<file path="src/rtl/reg_dec16_if.sv">
// Handshake and result bundle for reg_dec16. The master side feeds words and consumes results.
// The slave side is the decoder.
interface reg_dec16_if;
  logic        in_valid;
  logic        in_ready;
  logic [15:0] in_bits;
  logic        out_valid;
  logic        out_ready;
  logic [15:0] f_exp;
  logic        zero;
  logic        no_term;
  logic [15:0] rem_bits;

  modport master (
    output in_valid, in_bits, out_ready,
    input  in_ready, out_valid, f_exp, zero, no_term, rem_bits
  );

  modport slave (
    input  in_valid, in_bits, out_ready,
    output in_ready, out_valid, f_exp, zero, no_term, rem_bits
  );
endinterface

</file>
<file path="src/rtl/reg_dec16.sv">
// Serial posit-16 regime decoder: STEP bits/cycle, ceil(min(run+1,15)/STEP) SCAN cycles, then DONE until out_ready.
// Single word in flight, in_ready only in IDLE; REG_DEC16_REM_EN builds the post-terminator remainder output.
module reg_dec16 #(
  parameter int STEP = 1
) (
  input  logic        clk,
  input  logic        rst_n,
  reg_dec16_if.slave  bus
);

  generate
    if (!(STEP == 1 || STEP == 3 || STEP == 5 || STEP == 15)) begin : g_bad_step
      $error("reg_dec16: STEP must be 1, 3, 5 or 15");
    end
  endgenerate

  typedef enum logic [1:0] {
    IDLE = 2'd0,
    SCAN = 2'd1,
    DONE = 2'd2
  } state_t;

  state_t      state;
  logic [14:0] sh;
  logic        p;
  logic [3:0]  run;
  logic [3:0]  used;

  logic        out_valid_q;
  logic [15:0] f_exp_q;
  logic        zero_q;
  logic        no_term_q;

  logic [3:0]  add;
  logic        found;
  logic [3:0]  run_nxt;
  logic [3:0]  used_nxt;
  logic        last;
  logic        zero_nxt;
  logic        no_term_nxt;
  logic [15:0] f_nxt;

  logic        unused_sign;
  assign unused_sign = bus.in_bits[15];

  // Count the bits equal to p in the current group, stopping at the terminator.
  always_comb begin
    add   = 4'd0;
    found = 1'b0;
    for (int i = 0; i < STEP; i++) begin
      if (!found) begin
        if (sh[14-i] == p) begin
          add = add + 4'd1;
        end else begin
          found = 1'b1;
        end
      end
    end
  end

  always_comb begin
    run_nxt     = run + add;
    used_nxt    = used + 4'(STEP);
    last        = found || (used_nxt == 4'd15);
    zero_nxt    = !p && (run_nxt == 4'd15);
    no_term_nxt = p && (run_nxt == 4'd15);
    f_nxt       = 16'd0;
    if (p) begin
      f_nxt = {12'd0, run_nxt} - 16'd1;
    end else if (!zero_nxt) begin
      f_nxt = 16'd0 - {12'd0, run_nxt};
    end
  end

`ifdef REG_DEC16_REM_EN
  logic [14:0] word;
  logic [15:0] rem_q;
  logic [15:0] rem_nxt;

  // A shift of 16 (run of 15) clears the remainder.
  always_comb begin
    rem_nxt = {word, 1'b0} << ({1'b0, run_nxt} + 5'd1);
  end

  always_ff @(posedge clk) begin
    if (!rst_n) begin
      word  <= 15'd0;
      rem_q <= 16'd0;
    end else if (state == IDLE && bus.in_valid) begin
      word <= bus.in_bits[14:0];
    end else if (state == SCAN && last) begin
      rem_q <= rem_nxt;
    end
  end

  assign bus.rem_bits = rem_q;
`else
  assign bus.rem_bits = 16'h0000;
`endif

  always_ff @(posedge clk) begin
    if (!rst_n) begin
      state       <= IDLE;
      sh          <= 15'd0;
      p           <= 1'b0;
      run         <= 4'd0;
      used        <= 4'd0;
      out_valid_q <= 1'b0;
      f_exp_q     <= 16'd0;
      zero_q      <= 1'b0;
      no_term_q   <= 1'b0;
    end else begin
      case (state)
        IDLE: begin
          if (bus.in_valid) begin
            sh    <= bus.in_bits[14:0];
            p     <= bus.in_bits[14];
            run   <= 4'd0;
            used  <= 4'd0;
            state <= SCAN;
          end
        end
        SCAN: begin
          sh   <= sh << STEP;
          run  <= run_nxt;
          used <= used_nxt;
          if (last) begin
            state       <= DONE;
            out_valid_q <= 1'b1;
            f_exp_q     <= f_nxt;
            zero_q      <= zero_nxt;
            no_term_q   <= no_term_nxt;
          end
        end
        DONE: begin
          if (bus.out_ready) begin
            state       <= IDLE;
            out_valid_q <= 1'b0;
          end
        end
        default: state <= IDLE;
      endcase
    end
  end

  assign bus.in_ready  = (state == IDLE);
  assign bus.out_valid = out_valid_q;
  assign bus.f_exp     = f_exp_q;
  assign bus.zero      = zero_q;
  assign bus.no_term   = no_term_q;

endmodule

</file>
<file path="src/flat_wrapper.sv">
// flat-port wrapper written by rule: the top's interface ports become plain ports
module reg_dec16_flat 
#(
  parameter int STEP = 1
)
  (clk, rst_n, bus_in_valid, bus_in_bits, bus_out_ready, bus_in_ready, bus_out_valid, bus_f_exp, bus_zero, bus_no_term, bus_rem_bits);
  reg_dec16_if bus_i ();
  input  logic clk;
  input  logic rst_n;
  input wire logic [$bits(bus_i.in_valid)-1:0] bus_in_valid;
  input wire logic [$bits(bus_i.in_bits)-1:0] bus_in_bits;
  input wire logic [$bits(bus_i.out_ready)-1:0] bus_out_ready;
  output wire logic [$bits(bus_i.in_ready)-1:0] bus_in_ready;
  output wire logic [$bits(bus_i.out_valid)-1:0] bus_out_valid;
  output wire logic [$bits(bus_i.f_exp)-1:0] bus_f_exp;
  output wire logic [$bits(bus_i.zero)-1:0] bus_zero;
  output wire logic [$bits(bus_i.no_term)-1:0] bus_no_term;
  output wire logic [$bits(bus_i.rem_bits)-1:0] bus_rem_bits;
  assign bus_i.in_valid = bus_in_valid;
  assign bus_i.in_bits = bus_in_bits;
  assign bus_i.out_ready = bus_out_ready;
  assign bus_in_ready = bus_i.in_ready;
  assign bus_out_valid = bus_i.out_valid;
  assign bus_f_exp = bus_i.f_exp;
  assign bus_zero = bus_i.zero;
  assign bus_no_term = bus_i.no_term;
  assign bus_rem_bits = bus_i.rem_bits;
  reg_dec16 #(.STEP(STEP)) u_core (.clk(clk), .rst_n(rst_n), .bus(bus_i));
endmodule
</file>
<file path="config.mk">
export PLATFORM = asap7
export DESIGN_NAME = reg_dec16_flat
export DESIGN_NICKNAME = d
export VERILOG_FILES = /design/src/rtl/reg_dec16_if.sv /design/src/rtl/reg_dec16.sv /design/src/flat_wrapper.sv
export SDC_FILE = /design/constraint.sdc
export NUM_CORES = 1
export LEC_CHECK = 0
export ABC_CLOCK_PERIOD_IN_PS = 220
export BUFFER_PORTS_ARGS = -buffer_cell BUFx2_ASAP7_75t_R
export CORE_MARGIN = 1
export CORE_UTILIZATION = 39
export CORNER = BC
export CTS_CLUSTER_SIZE = 16
export DETAILED_ROUTE_END_ITERATION = 6
export GPL_TIMING_DRIVEN = 0
export SYNTH_ARGS = -nofsm -noshare
export SYNTH_HDL_FRONTEND = slang
export SYNTH_SLANG_ARGS = --single-unit
export TNS_END_PERCENT = 30
</file>
<file path="constraint.sdc">
# times in ps, capacitances in fF
create_clock -name clk -period 220 [get_ports clk]
set_input_delay 33 -clock clk [delete_from_list [all_inputs] [get_ports clk]]
set_output_delay 33 -clock clk [all_outputs]
set_load 2 [all_outputs]
</file>
Word level (Yosys, flattened, before mapping)
Index checks and enable logic that the tools add are counted.
Word-level totals
  bits of input ports: 20
  memories: 0
  word-level logic and storage cells: 49
  output and inout port bits: 36
  ROM bits: 0
  latch bits: 0
  memory bits (writable): 0
  bits in registers: 45
Operators by class
  $mul: 0
  bitwise gates (word level): 0
  add/sub/neg operators: 4
  magnitude comparators: 0
  mux-type cells: 16
  reductions and logical operators: 12
  eq/ne operators: 8
  shifts and indexed selects: 0
  divide/modulo/power cells: 0
Operators with widths (number)
  $mux W16: 2
  $pmux W15 S2: 1
  $pmux W4 S2: 2
  $mux W15: 1
  $eq A4 B4 Y1 const B: 2
  $mux W2: 3
  $pmux W2 S3: 1
  $reduce_and A2 Y1: 3
  $reduce_and A3 Y1: 2
  $sub A1 B4 Y5 const A: 1
  $sub A4 B1 Y5 const B: 1
  $add A4 B1 Y4: 1
  $add A4 B1 Y4 const B: 1
  $mux W1: 4
  $mux W4: 1
  $ne A2 B2 Y1 const B: 2
  $reduce_bool A2 Y1: 2
  $eq A2 B1 Y1 const B: 1
  $eq A2 B2 Y1 const B: 1
  $logic_and A1 B1 Y1: 2
  $logic_not A2 Y1: 1
  $ne A2 B1 Y1 const B: 1
  $pmux W1 S2: 1
  $eq A1 B1 Y1: 1
  2 further kinds: 2

Longest topological paths before layout
Gate-level depths: netlist of the first run.
  word-level depth: 7
  gate-level depth with buffers: 6

Worst setup path before layout of the first run
No wires, ideal clock.
  kind: register -> register
  start: reg u_core.p
  end: reg u_core.f_exp_q[0] (netlist: u_core.bus.f_exp[0])
  data required time: 204.9 ps
  period minus slack after synthesis: 185.0 ps
  setup time: 15.1 ps
  path slack: 35.0 ps
  cell stages (with the launch flop): 6
  arrival time: 170.0 ps
  path through: DFFHQNx1 XOR2x2 AO31x2 AND2x2 AND3x1 OA21x2
On the way
  cells in the longest elaborated chain, start to end: 7
  elaborated cells on any way between the ends: 13
  classes of those cells: 3 x add/sub; 2 x eq/ne; 4 x mux; 4 x reduce/logical
Ends and longest elaborated chain
  start, declared: RTL line reg_dec16.sv:25  | logic p;
  start signal, assigned: RTL line reg_dec16.sv:117  | p <= bus.in_bits[14];
  parallel branches: the longest is 7 deep, another holds $sub A1 B4 Y5
  end signal, assigned: RTL line reg_dec16.sv:130  | f_exp_q <= f_nxt;
  end, declared: RTL line reg_dec16.sv:30  | logic [15:0] f_exp_q;
Parallel ways; which one is timed is not known.
A chain may end at the register's enable or synchronous reset.

Worst setup path in the final report of the first run
  start: reg u_core.state[0]
  end: reg u_core.sh[13]
On the way
  cells in the longest elaborated chain, start to end: 3
  elaborated cells on any way between the ends: 6
  classes of those cells: 2 x eq/ne; 1 x mux; 3 x reduce/logical
Ends and longest elaborated chain
  start, declared: RTL line reg_dec16.sv:23  | state_t state;
  start signal, assigned: RTL line reg_dec16.sv:103  | state <= IDLE;
  start signal, assigned: RTL line reg_dec16.sv:120  | state <= SCAN;
  start signal, assigned: RTL line reg_dec16.sv:128  | state <= DONE;
  $eq A2 B1 Y1 / $logic_not A2 Y1 (equally long branches): RTL line reg_dec16.sv:113  | case (state)
  $reduce_bool A2 Y1 (no source line) / $ne A2 B2 Y1 (equally long branches)
  $reduce_and A2 Y1 (no source line)
  end signal, assigned: RTL line reg_dec16.sv:116  | sh <= bus.in_bits[14:0];
  end signal, assigned: RTL line reg_dec16.sv:124  | sh <= sh << STEP;
  end, declared: RTL line reg_dec16.sv:24  | logic [14:0] sh;
Several ways; a longest one is shown, not always the timed one.

==> key figures, run 1 <==
Worst setup path
  • Worst Path Max Fanout: 10
  • Top cell by count, worst path: NAND2x1
  • Setup CP Type: reg -> reg
  • Arrival time worst endpoint: 218 ps
  • Slowest cell delay on critical path: 52 ps
  • Slowest CP cell: DFFHQNx1
  • CP startpoint kind: flip-flop
  • Setup crit end kind: flip-flop
  • Req. time, crit path: 244 ps
  • CP Cell Sequence: INVx1 > NAND2x1 > BUFx2 > NAND2x1 > OA211x2 > AOI211x1

Timing
  • Slew Viols, Final: 0
  • Final hold vios: 0
  • Max frequency: 5160 MHz
  • Clk_skew: 3.70 ps
  • RSZ-0062 raised after global routing: no
  • Endpoints failing setup: 0
  • Total negative setup slack: 0 ps
  • Worst-margin pin slew: 52.0 ps
  • Fin crit share: 88.0%
  • Crit path time final: 194 ps
  • Slew Limit Headroom: 83.8%

Yosys
  • Netlist cell types: 27
  • Post-synthesis cell count: 226
  • Top FF cell, synth: DFFHQNx1
  • Ys Warns: 1
  • #FFs+latches synth: 34
  • Post-synthesis sequential area ratio: 35.0%
  • Syn avg cell area: 0.125 um^2
  • Post-Syn Area: 28.3 um^2
  • Async set-reset flop share out of synthesis: 0%

Place
  • Final RePlAce weighted congestion: 0.535
  • Post-DP HPWL: 399 um
  • # port buffers: 38
  • Placed cell area: 33.6 um^2

Global route
  • Gr usage total: 6.01%
  • Largest net degree at the start of global routing: 14
  • Gr ovfl total: 0
  • First-pass GRT wire length: 854 um
  • Number of global-route vias before repair: 1917

Outcome
  • Status: finished clean

Layout
  • Cell area after layout: 34.3 um^2
  • Syn-to-layout area delta: 21.0%
  • Fill count: 394
  • Most frequent cells in the layout: BUFx2 (80), DFFHQNx1 (34), OA211x2 (23)
  • Post-route core utilization: 48.3%
  • Share of cells above drive strength 1: 46.3%
  • Nets: 306
  • Antenna diode count: 0
  • Commonest non-fill, non-tap cell in the layout: BUFx2

Clock network
  • Post-CTS sizing: 0
  • Worst-path clk slew: 23 ps
  • TritonCTS clock tree: done
  • CTS Buf Count: 5
  • Clock tree root driver cell: BUFx2
  • Worst-Skew Late Latency: 38 ps
  • CTS hold repair buffers: 0
  • Maximum root-to-sink buffer count: 2
  • CTS H-Tree Depth: 2
  • Postcts setup bufs: 0
  • CTS Sinks: 34

Route
  • Antenna Nets Post-Route: 0
  • Detailed Route WL: 523 um
  • Vias per cell: 5.73
  • # DRC: 0
  • DRT iter0 DRCs: 57
  • Vias: 2001
  • WL/cell: 1.50 um
  • Total iterations of the first detailed-routing run: 3

Die
  • Row Count: 31
  • Die Footprint: 111 um^2
  • Die Wd: 10.5 um
  • Initial Utilization: 39.9%
  • Num ports: 56
  • Total core area: 71.0 um^2
  • Die H: 10.5 um

Pwr
  • Leakage: 20.1 nW
  • PwrDens: 18700 mW/mm^2
  • Worst vdd ir: 4610 uV
  • Total Power: 640 uW

Job
  • Max-cap viol count: 0

Hold path
  • Worst Hold Class: in -> reg
-- final timing paths --
| path | depth (start not counted) | slack (ps) | startpoint | endpoint |
|---|---|---|---|---|
| worst max-delay path | 6 | 26 | u_core.state[0] | u_core.sh[13] |
| worst min-delay path | 3 | 13 | bus_out_ready | u_core.state[1] |
| worst max register to register | 6 | 26 | u_core.state[0] | u_core.sh[13] |
| worst min register to register | 1 | 40 | u_core.sh[13] | u_core.sh[13] |
-- where the power goes --
group | leakage [nW] | internal, mW | switching (mW)
Sequential | 5.52 | 0.265 | 0.0155
Combinational | 14.1 | 0.107 | 0.109
Clock | 0.478 | 0.0633 | 0.0805
-- layer usage --
metal | track usage (%) | up-vias | wire (um)
M5 | 2.18 | 0 | 22
M1 | - | 852 | -
M7 | 0 | - | 0
M2 | 13.6 | 1026 | 226
M3 | 11.1 | 95 | 234
M6 | 0 | 0 | 0
M4 | 2.61 | 28 | 40
-- Yosys cell counts, drive strengths merged (7+ instances only) --
cell type,number,area [um^2]
AO21,13,1.14
AND3,7,0.612
BUF,41,3.11
DFFHQN,34,9.91
OR3,9,0.831
AOI211,14,2.45
NAND2,22,1.98
NOR2,7,0.612
AND2,10,0.875
INV,20,0.875
OA211,23,2.68
-- area by class of cell --
class | instances | area (um^2) | area share [%]
Buffer | 41 | 3.11 | 9.06
Sequential cell | 34 | 9.91 | 28.9
Tap cell | 62 | 1.81 | 5.27
Multi-Input combinational cell | 130 | 14.4 | 42.0
Clock buffer | 8 | 0.714 | 2.08
Tie cell | 16 | 0.700 | 2.04
Inverter | 20 | 0.875 | 2.55
Timing Repair Buffer | 38 | 2.77 | 8.08
-- flip-flops by register name, indices dropped and copies added (netlist names) --
signal and count:
u_core.sh 15, u_core.bus.f_exp 5, u_core.run 4, u_core.used 4
u_core.state 2, u_core.bus.no_term 1, u_core.bus.out_valid 1, u_core.bus.zero 1
u_core.p 1
-- critical path: cells and delay by family, from the launching register on --
kind	cells	cell delay (ps)
simple gates	2	35
buf+inv	2	53
compound gates	2	39
flops	1	52
-- cell families after synthesis --
kind of cell,count (synthesis),share of synthesized area [%]
AO/OA/AOI/OAI,65,28.6
other,1,0.154
buffers and inverters,61,14.0
XOR/XNOR,6,3.40
AND/OR/NAND/NOR,59,18.8
flip-flops,34,35.0
-- metrics by stage --
| stage | worst slack [ps] | hold slack (ps) | cells |
|---|---|---|---|
| 3_5_place_dp | 24.5 | 39.4 | 341 |
| 3_3_place_gp | 25.2 | 39.4 | 341 |
| 6_report | 26.4 | 13.2 | 349 |
| 5_1_grt | 17.7 | 12.0 | 349 |
| 2_1_floorplan | 35.0 | 38.2 | 241 |
| 4_1_cts | 25.8 | 12.0 | 349 |
(Power assumes the default switching activity.)
==> run 2, diff against run 1 <==
Settings changed: GPL_TIMING_DRIVEN 0 to not set.
==> key figures, run 2 (same netlist as run 1, synthesis figures left out) <==
Worst setup path
  • Worst r2r src: u_core.state[0] (unchanged)
  • Bufs and invs on worst path: 2 (unchanged)
  • Slowest cell delay on critical path: 53 ps (was 52 ps)
  • Slowest CP cell: DFFHQNx1 (unchanged)
  • Arrival time worst endpoint: 235 ps (was 218 ps)
  • WP depth: 5 (was 6)
  • CP top delay family: compound AO/OA/AOI/OAI gates (was buffers and inverters)
  • Setup CP Type: reg -> reg (unchanged)
  • FF-to-FF path depth: 5 (was 6)
  • CP Cell Sequence: INVx1 > OAI21x1 > INVx1 > OA211x2 > AOI211x1 (was INVx1 > NAND2x1 > BUFx2 > NAND2x1 > OA211x2 > AOI211x1)
  • Worst Setup SP: u_core.state[0] (unchanged)
  • Worst Path Max Fanout: 16 (was 10)
  • Req. time, crit path: 245 ps (was 244 ps)
  • Setup crit end kind: flip-flop (unchanged)
  • CP startpoint kind: flip-flop (unchanged)
  • Reg2reg end: u_core.sh[9] (was u_core.sh[13])
  • Top cell by count, worst path: INVx1 (was NAND2x1)
  • CP Capture Point: u_core.sh[9] (was u_core.sh[13])
  • R2R Setup Slk: 10 ps (was 26 ps)

Place
  • Placed insts: 307 (was 341)
  • Final RePlAce weighted congestion: 0.526 (was 0.535)
  • Post-DP HPWL: 357 um (was 399 um)
  • # port buffers: 38 (unchanged)
  • DP Worst Slack: 16.9 ps (was 24.5 ps)

Pwr
  • Leakage: 17.8 nW (was 20.1 nW)
  • Total Power: 624 uW (was 640 uW)
  • PwrDens: 19600 mW/mm^2 (was 18700 mW/mm^2)
  • Worst vdd ir: 3870 uV (was 4610 uV)

Route
  • Detailed Route WL: 482 um (was 523 um)
  • Vias per cell: 5.97 (was 5.73)
  • Total iterations of the first detailed-routing run: 3 (unchanged)
  • Antenna Nets Post-Route: 0 (unchanged)
  • WL/cell: 1.53 um (was 1.50 um)
  • DRT iter0 DRCs: 41 (was 57)
  • # DRC: 0 (unchanged)
  • Vias: 1882 (was 2001)

Timing
  • Fin crit share: 95.5% (was 88.0%)
  • Clk_skew: 2.67 ps (was 3.70 ps)
  • Final hold vios: 0 (unchanged)
  • RSZ-0062 raised after global routing: no (unchanged)
  • Endpoints failing setup: 0 (unchanged)
  • Worst-margin pin slew: 74.2 ps (was 52.0 ps)
  • WHS: 13.5 ps (was 13.2 ps)
  • Total negative setup slack: 0 ps (unchanged)
  • Slew Limit Headroom: 76.8% (was 83.8%)
  • Max frequency: 4760 MHz (was 5160 MHz)
  • Slew Viols, Final: 0 (unchanged)
  • Crit path time final: 210 ps (was 194 ps)
  • Min setup slack post-route: 9.86 ps (was 26.4 ps)

Die
  • Die H: 10.5 um (unchanged)
  • Row Count: 31 (unchanged)
  • Total core area: 71.0 um^2 (unchanged)
  • Die Footprint: 111 um^2 (unchanged)
  • Initial Utilization: 39.9% (unchanged)
  • Die Wd: 10.5 um (unchanged)
  • Num ports: 56 (unchanged)

Clock network
  • CTS H-Tree Depth: 2 (unchanged)
  • Postcts setup bufs: 0 (unchanged)
  • Maximum root-to-sink buffer count: 2 (unchanged)
  • CTS Buf Count: 5 (unchanged)
  • CTS hold repair buffers: 0 (unchanged)
  • CTS Sinks: 34 (unchanged)
  • TritonCTS clock tree: done (unchanged)
  • Clock tree root driver cell: BUFx2 (unchanged)
  • Post-CTS sizing: 0 (unchanged)
  • Worst-path clk slew: 24 ps (was 23 ps)
  • Worst-Skew Late Latency: 38 ps (about the same)

Global route
  • Gr ovfl total: 0 (unchanged)
  • Largest net degree at the start of global routing: 27 (was 14)
  • Gr usage total: 5.52% (was 6.01%)
  • First-pass GRT wire length: 791 um (was 854 um)
  • Number of global-route vias before repair: 1778 (was 1917)

Layout
  • Commonest non-fill, non-tap cell in the layout: BUFx2 (unchanged)
  • Fill count: 387 (was 394)
  • Max reg flops: 15 (unchanged)
  • Most frequent cells in the layout: BUFx2 (43), DFFHQNx1 (34), OA211x2 (23) (was BUFx2 (80), DFFHQNx1 (34), OA211x2 (23))
  • Syn-to-layout area delta: 12.4% (was 21.0%)
  • Top reg by flops: u_core.sh (unchanged)
  • Antenna diode count: 0 (unchanged)
  • Finished Layout Cells: 315 (was 349)
  • Share of cells above drive strength 1: 39.1% (was 46.3%)
  • Nets: 272 (was 306)

Outcome
  • Status: finished clean (unchanged)

Job
  • Max-cap viol count: 0 (unchanged)

Hold path
  • Worst Hold Class: in -> reg (unchanged)
[run 2: cell count changes in the layout (fill, tap and decap cells not counted)]
cell and delta:
BUFx2 -37, BUFx3 +3
[run 2: worst min path at each step]
stage	startpoint	to	slack [ps]	cells past startpoint
floorplan	u_core.sh[10]	u_core.sh[10]	38	1
global placement	u_core.sh[12]	u_core.sh[12]	39	1
detailed placement	u_core.sh[6]	u_core.sh[6]	39	1
CTS	bus_out_ready	u_core.state[1]	13	3
global route	bus_out_ready	u_core.state[1]	13	3
finish	bus_out_ready	u_core.state[1]	14	3
[run 2: cell type report]
cell class	count	area, um^2	share of cell area, %
Clock buffer	8	0.714	2.24
Sequential cell	34	9.91	31.1
Tap cell	62	1.81	5.68
Tie cell	16	0.700	2.20
Multi-Input combinational cell	130	14.4	45.2
Inverter	20	0.875	2.75
Timing Repair Buffer	45	3.44	10.8
[run 2: layer usage]
metal	wire, um	vias up	part of all wire [%]	track usage [%]
M6	0	0	0	0
M2	199	975	41	12.2
M1	-	784	-	-
M7	0	-	0	0
M3	214	96	44	9.80
M5	24	0	5.0	2.45
M4	43	27	8.9	2.79
[run 2: power by group]
| group | switching (mW) | total, mW | internal (mW) |
|---|---|---|---|
| clock | 0.0806 | 0.144 | 0.0633 |
| sequential | 0.0172 | 0.282 | 0.265 |
| combinational | 0.103 | 0.198 | 0.0955 |
[run 2: through the flow]
step                instance area (um^2)  util (%)
floorplan                           29.0         -
global placement                    31.1      43.9
detailed placement                  31.1      43.9
CTS                                 31.9      44.9
global route                        31.9      44.9
finish                              31.9      44.9
[run 2: worst register-to-register path, stage delays in order (launching register included)]
cell	delay [ps]
DFFHQNx1	53
INVx1	24
OAI21x1	26
INVx1	38
OA211x2	45
AOI211x1	11
==> run 3, diff against run 2 <==
Settings changed: CORE_UTILIZATION 39 to 25.
==> key figures, run 3 (same netlist as run 1, synthesis figures left out) <==
Pwr
  • Total Power: 637 uW (was 624 uW)
  • Worst vdd ir: 4160 uV (was 3870 uV)
  • Leakage: 17.9 nW (was 17.8 nW)
  • PwrDens: 19700 mW/mm^2 (was 19600 mW/mm^2)

Route
  • Vias per cell: 5.81 (was 5.97)
  • Vias: 1918 (was 1882)
  • M3 WL: 216 um (was 214 um)
  • DRT M2 WL: 212 um (was 199 um)
  • WL/cell: 1.50 um (was 1.53 um)
  • M4 routed wirelength: 52 um (was 43 um)
  • # DRC: 0 (unchanged)
  • Total iterations of the first detailed-routing run: 4 (was 3)
  • Detailed Route WL: 496 um (was 482 um)
  • DRT iter0 DRCs: 74 (was 41)
  • Antenna Nets Post-Route: 0 (unchanged)

Die
  • Row Count: 39 (was 31)
  • Num ports: 56 (unchanged)
  • Die Wd: 12.6 um (was 10.5 um)
  • Total core area: 111 um^2 (was 71.0 um^2)
  • Die Footprint: 160 um^2 (was 111 um^2)
  • Die H: 12.6 um (was 10.5 um)
  • Initial Utilization: 25.4% (was 39.9%)

Worst setup path
  • Top cell by count, worst path: NAND2x1 (was INVx1)
  • Setup CP Type: reg -> reg (unchanged)
  • Slowest CP cell: DFFHQNx1 (unchanged)
  • Worst r2r src: u_core.state[0] (unchanged)
  • Req. time, crit path: 246 ps (was 245 ps)
  • Slowest cell delay on critical path: 53 ps (about the same)
  • CP Cell Sequence: INVx1 > NAND2x1 > BUFx6f > NAND2x1 > OA211x2 > AOI211x1 (was INVx1 > OAI21x1 > INVx1 > OA211x2 > AOI211x1)
  • CP startpoint kind: flip-flop (unchanged)
  • FF-to-FF path depth: 6 (was 5)
  • Worst Path Max Fanout: 29 (was 16)
  • Arrival time worst endpoint: 227 ps (was 235 ps)
  • Reg2reg end: u_core.sh[7] (was u_core.sh[9])
  • Setup crit end kind: flip-flop (unchanged)
  • CP top delay family: flip-flops (was compound AO/OA/AOI/OAI gates)
  • Bufs and invs on worst path: 2 (unchanged)
  • R2R Setup Slk: 20 ps (was 10 ps)

Place
  • # port buffers: 38 (unchanged)
  • DP Worst Slack: 14.5 ps (was 16.9 ps)
  • Post-DP HPWL: 376 um (was 357 um)
  • Placed insts: 322 (was 307)
  • Placed cell area: 31.5 um^2 (was 31.1 um^2)
  • Final RePlAce weighted congestion: 0.514 (was 0.526)

Global route
  • Gr usage total: 3.85% (was 5.52%)
  • Number of global-route vias before repair: 1842 (was 1778)
  • Largest net degree at the start of global routing: 30 (was 27)
  • First-pass GRT wire length: 827 um (was 791 um)
  • Gr ovfl total: 0 (unchanged)

Layout
  • Fill count: 519 (was 387)
  • Antenna diode count: 0 (unchanged)
  • Finished Layout Cells: 330 (was 315)
  • Max reg flops: 15 (unchanged)
  • Most frequent cells in the layout: BUFx2 (44), DFFHQNx1 (34), OA211x2 (23) (was BUFx2 (43), DFFHQNx1 (34), OA211x2 (23))
  • Commonest non-fill, non-tap cell in the layout: BUFx2 (unchanged)
  • Share of cells above drive strength 1: 39.3% (was 39.1%)
  • Top reg by flops: u_core.sh (unchanged)
  • Nets: 271 (was 272)
  • Syn-to-layout area delta: 14.0% (was 12.4%)
  • Cell area after layout: 32.3 um^2 (was 31.9 um^2)
  • Post-route core utilization: 29.0% (was 44.9%)

Timing
  • Total negative setup slack: 0 ps (unchanged)
  • Final hold vios: 0 (unchanged)
  • Slew Viols, Final: 0 (unchanged)
  • Max frequency: 5000 MHz (was 4760 MHz)
  • Endpoints failing setup: 0 (unchanged)
  • Crit path time final: 200 ps (was 210 ps)
  • Clk_skew: 2.46 ps (was 2.67 ps)
  • Min setup slack post-route: 19.9 ps (was 9.86 ps)
  • Fin crit share: 91.0% (was 95.5%)
  • Worst-margin pin slew: 55.5 ps (was 74.2 ps)
  • Slew Limit Headroom: 82.6% (was 76.8%)
  • WHS: 14.4 ps (was 13.5 ps)
  • RSZ-0062 raised after global routing: no (unchanged)

Clock network
  • CTS Sinks: 34 (unchanged)
  • Worst-Skew Late Latency: 37 ps (was 38 ps)
  • Worst-path clk slew: 23 ps (was 24 ps)
  • Postcts setup bufs: 0 (unchanged)
  • CTS Buf Count: 5 (unchanged)
  • TritonCTS clock tree: done (unchanged)
  • CTS H-Tree Depth: 2 (unchanged)
  • Maximum root-to-sink buffer count: 2 (unchanged)
  • Clock tree root driver cell: BUFx2 (unchanged)

Job
  • Max-cap viol count: 0 (unchanged)

Outcome
  • Status: finished clean (unchanged)

Hold path
  • Worst Hold Class: in -> reg (unchanged)
  • Hold Path Depth: 3 (unchanged)
  • Hold Startpoint: bus_out_ready (unchanged)
  • End of the worst hold path: u_core.state[1] (unchanged)
run 3: per-layer routing:
metal,track usage [%],part of all wire (%)
M2,8.72,43
M3,7.02,44
M4,2.20,10
M5,1.02,3.0
M6,0,0
M7,0,0
run 3: worst max-delay path by stage:
stage	end	cells after the start	from	slack [ps]
floorplan	u_core.bus.f_exp[0]	5	u_core.p	35
global placement	u_core.sh[7]	5	u_core.state[0]	14
detailed placement	u_core.sh[7]	5	u_core.state[0]	15
CTS	u_core.sh[7]	5	u_core.state[0]	8
global route	u_core.sh[7]	6	u_core.state[0]	14
finish	u_core.sh[7]	6	u_core.state[0]	20
run 3: area by class of cell:
cell class,count,area [um^2],area share [%]
inverter,20,0.889,2.75
tie,16,0.700,2.17
sequential,34,9.91,30.7
clock buffer,8,0.787,2.44
tap,78,2.27,7.04
multi-input combinational,130,14.4,44.6
timing repair buffer,44,3.35,10.4
run 3: repair_timing:
item,CTS,global route
hold endpoints to repair,0,0
gates resized for setup,0,1
setup endpoints to repair,0,8
hold buffers,0,0
run 3: tightest hold or removal path: stages:
cell,delay [ps]
BUFx2,12
OR3x1,13
AOI21x1,6
run 3: report_power, final:
part	switching [mW]	total, mW	internal, mW
registers	0.0176	0.282	0.265
clock network	0.0800	0.158	0.0778
logic	0.102	0.196	0.0942
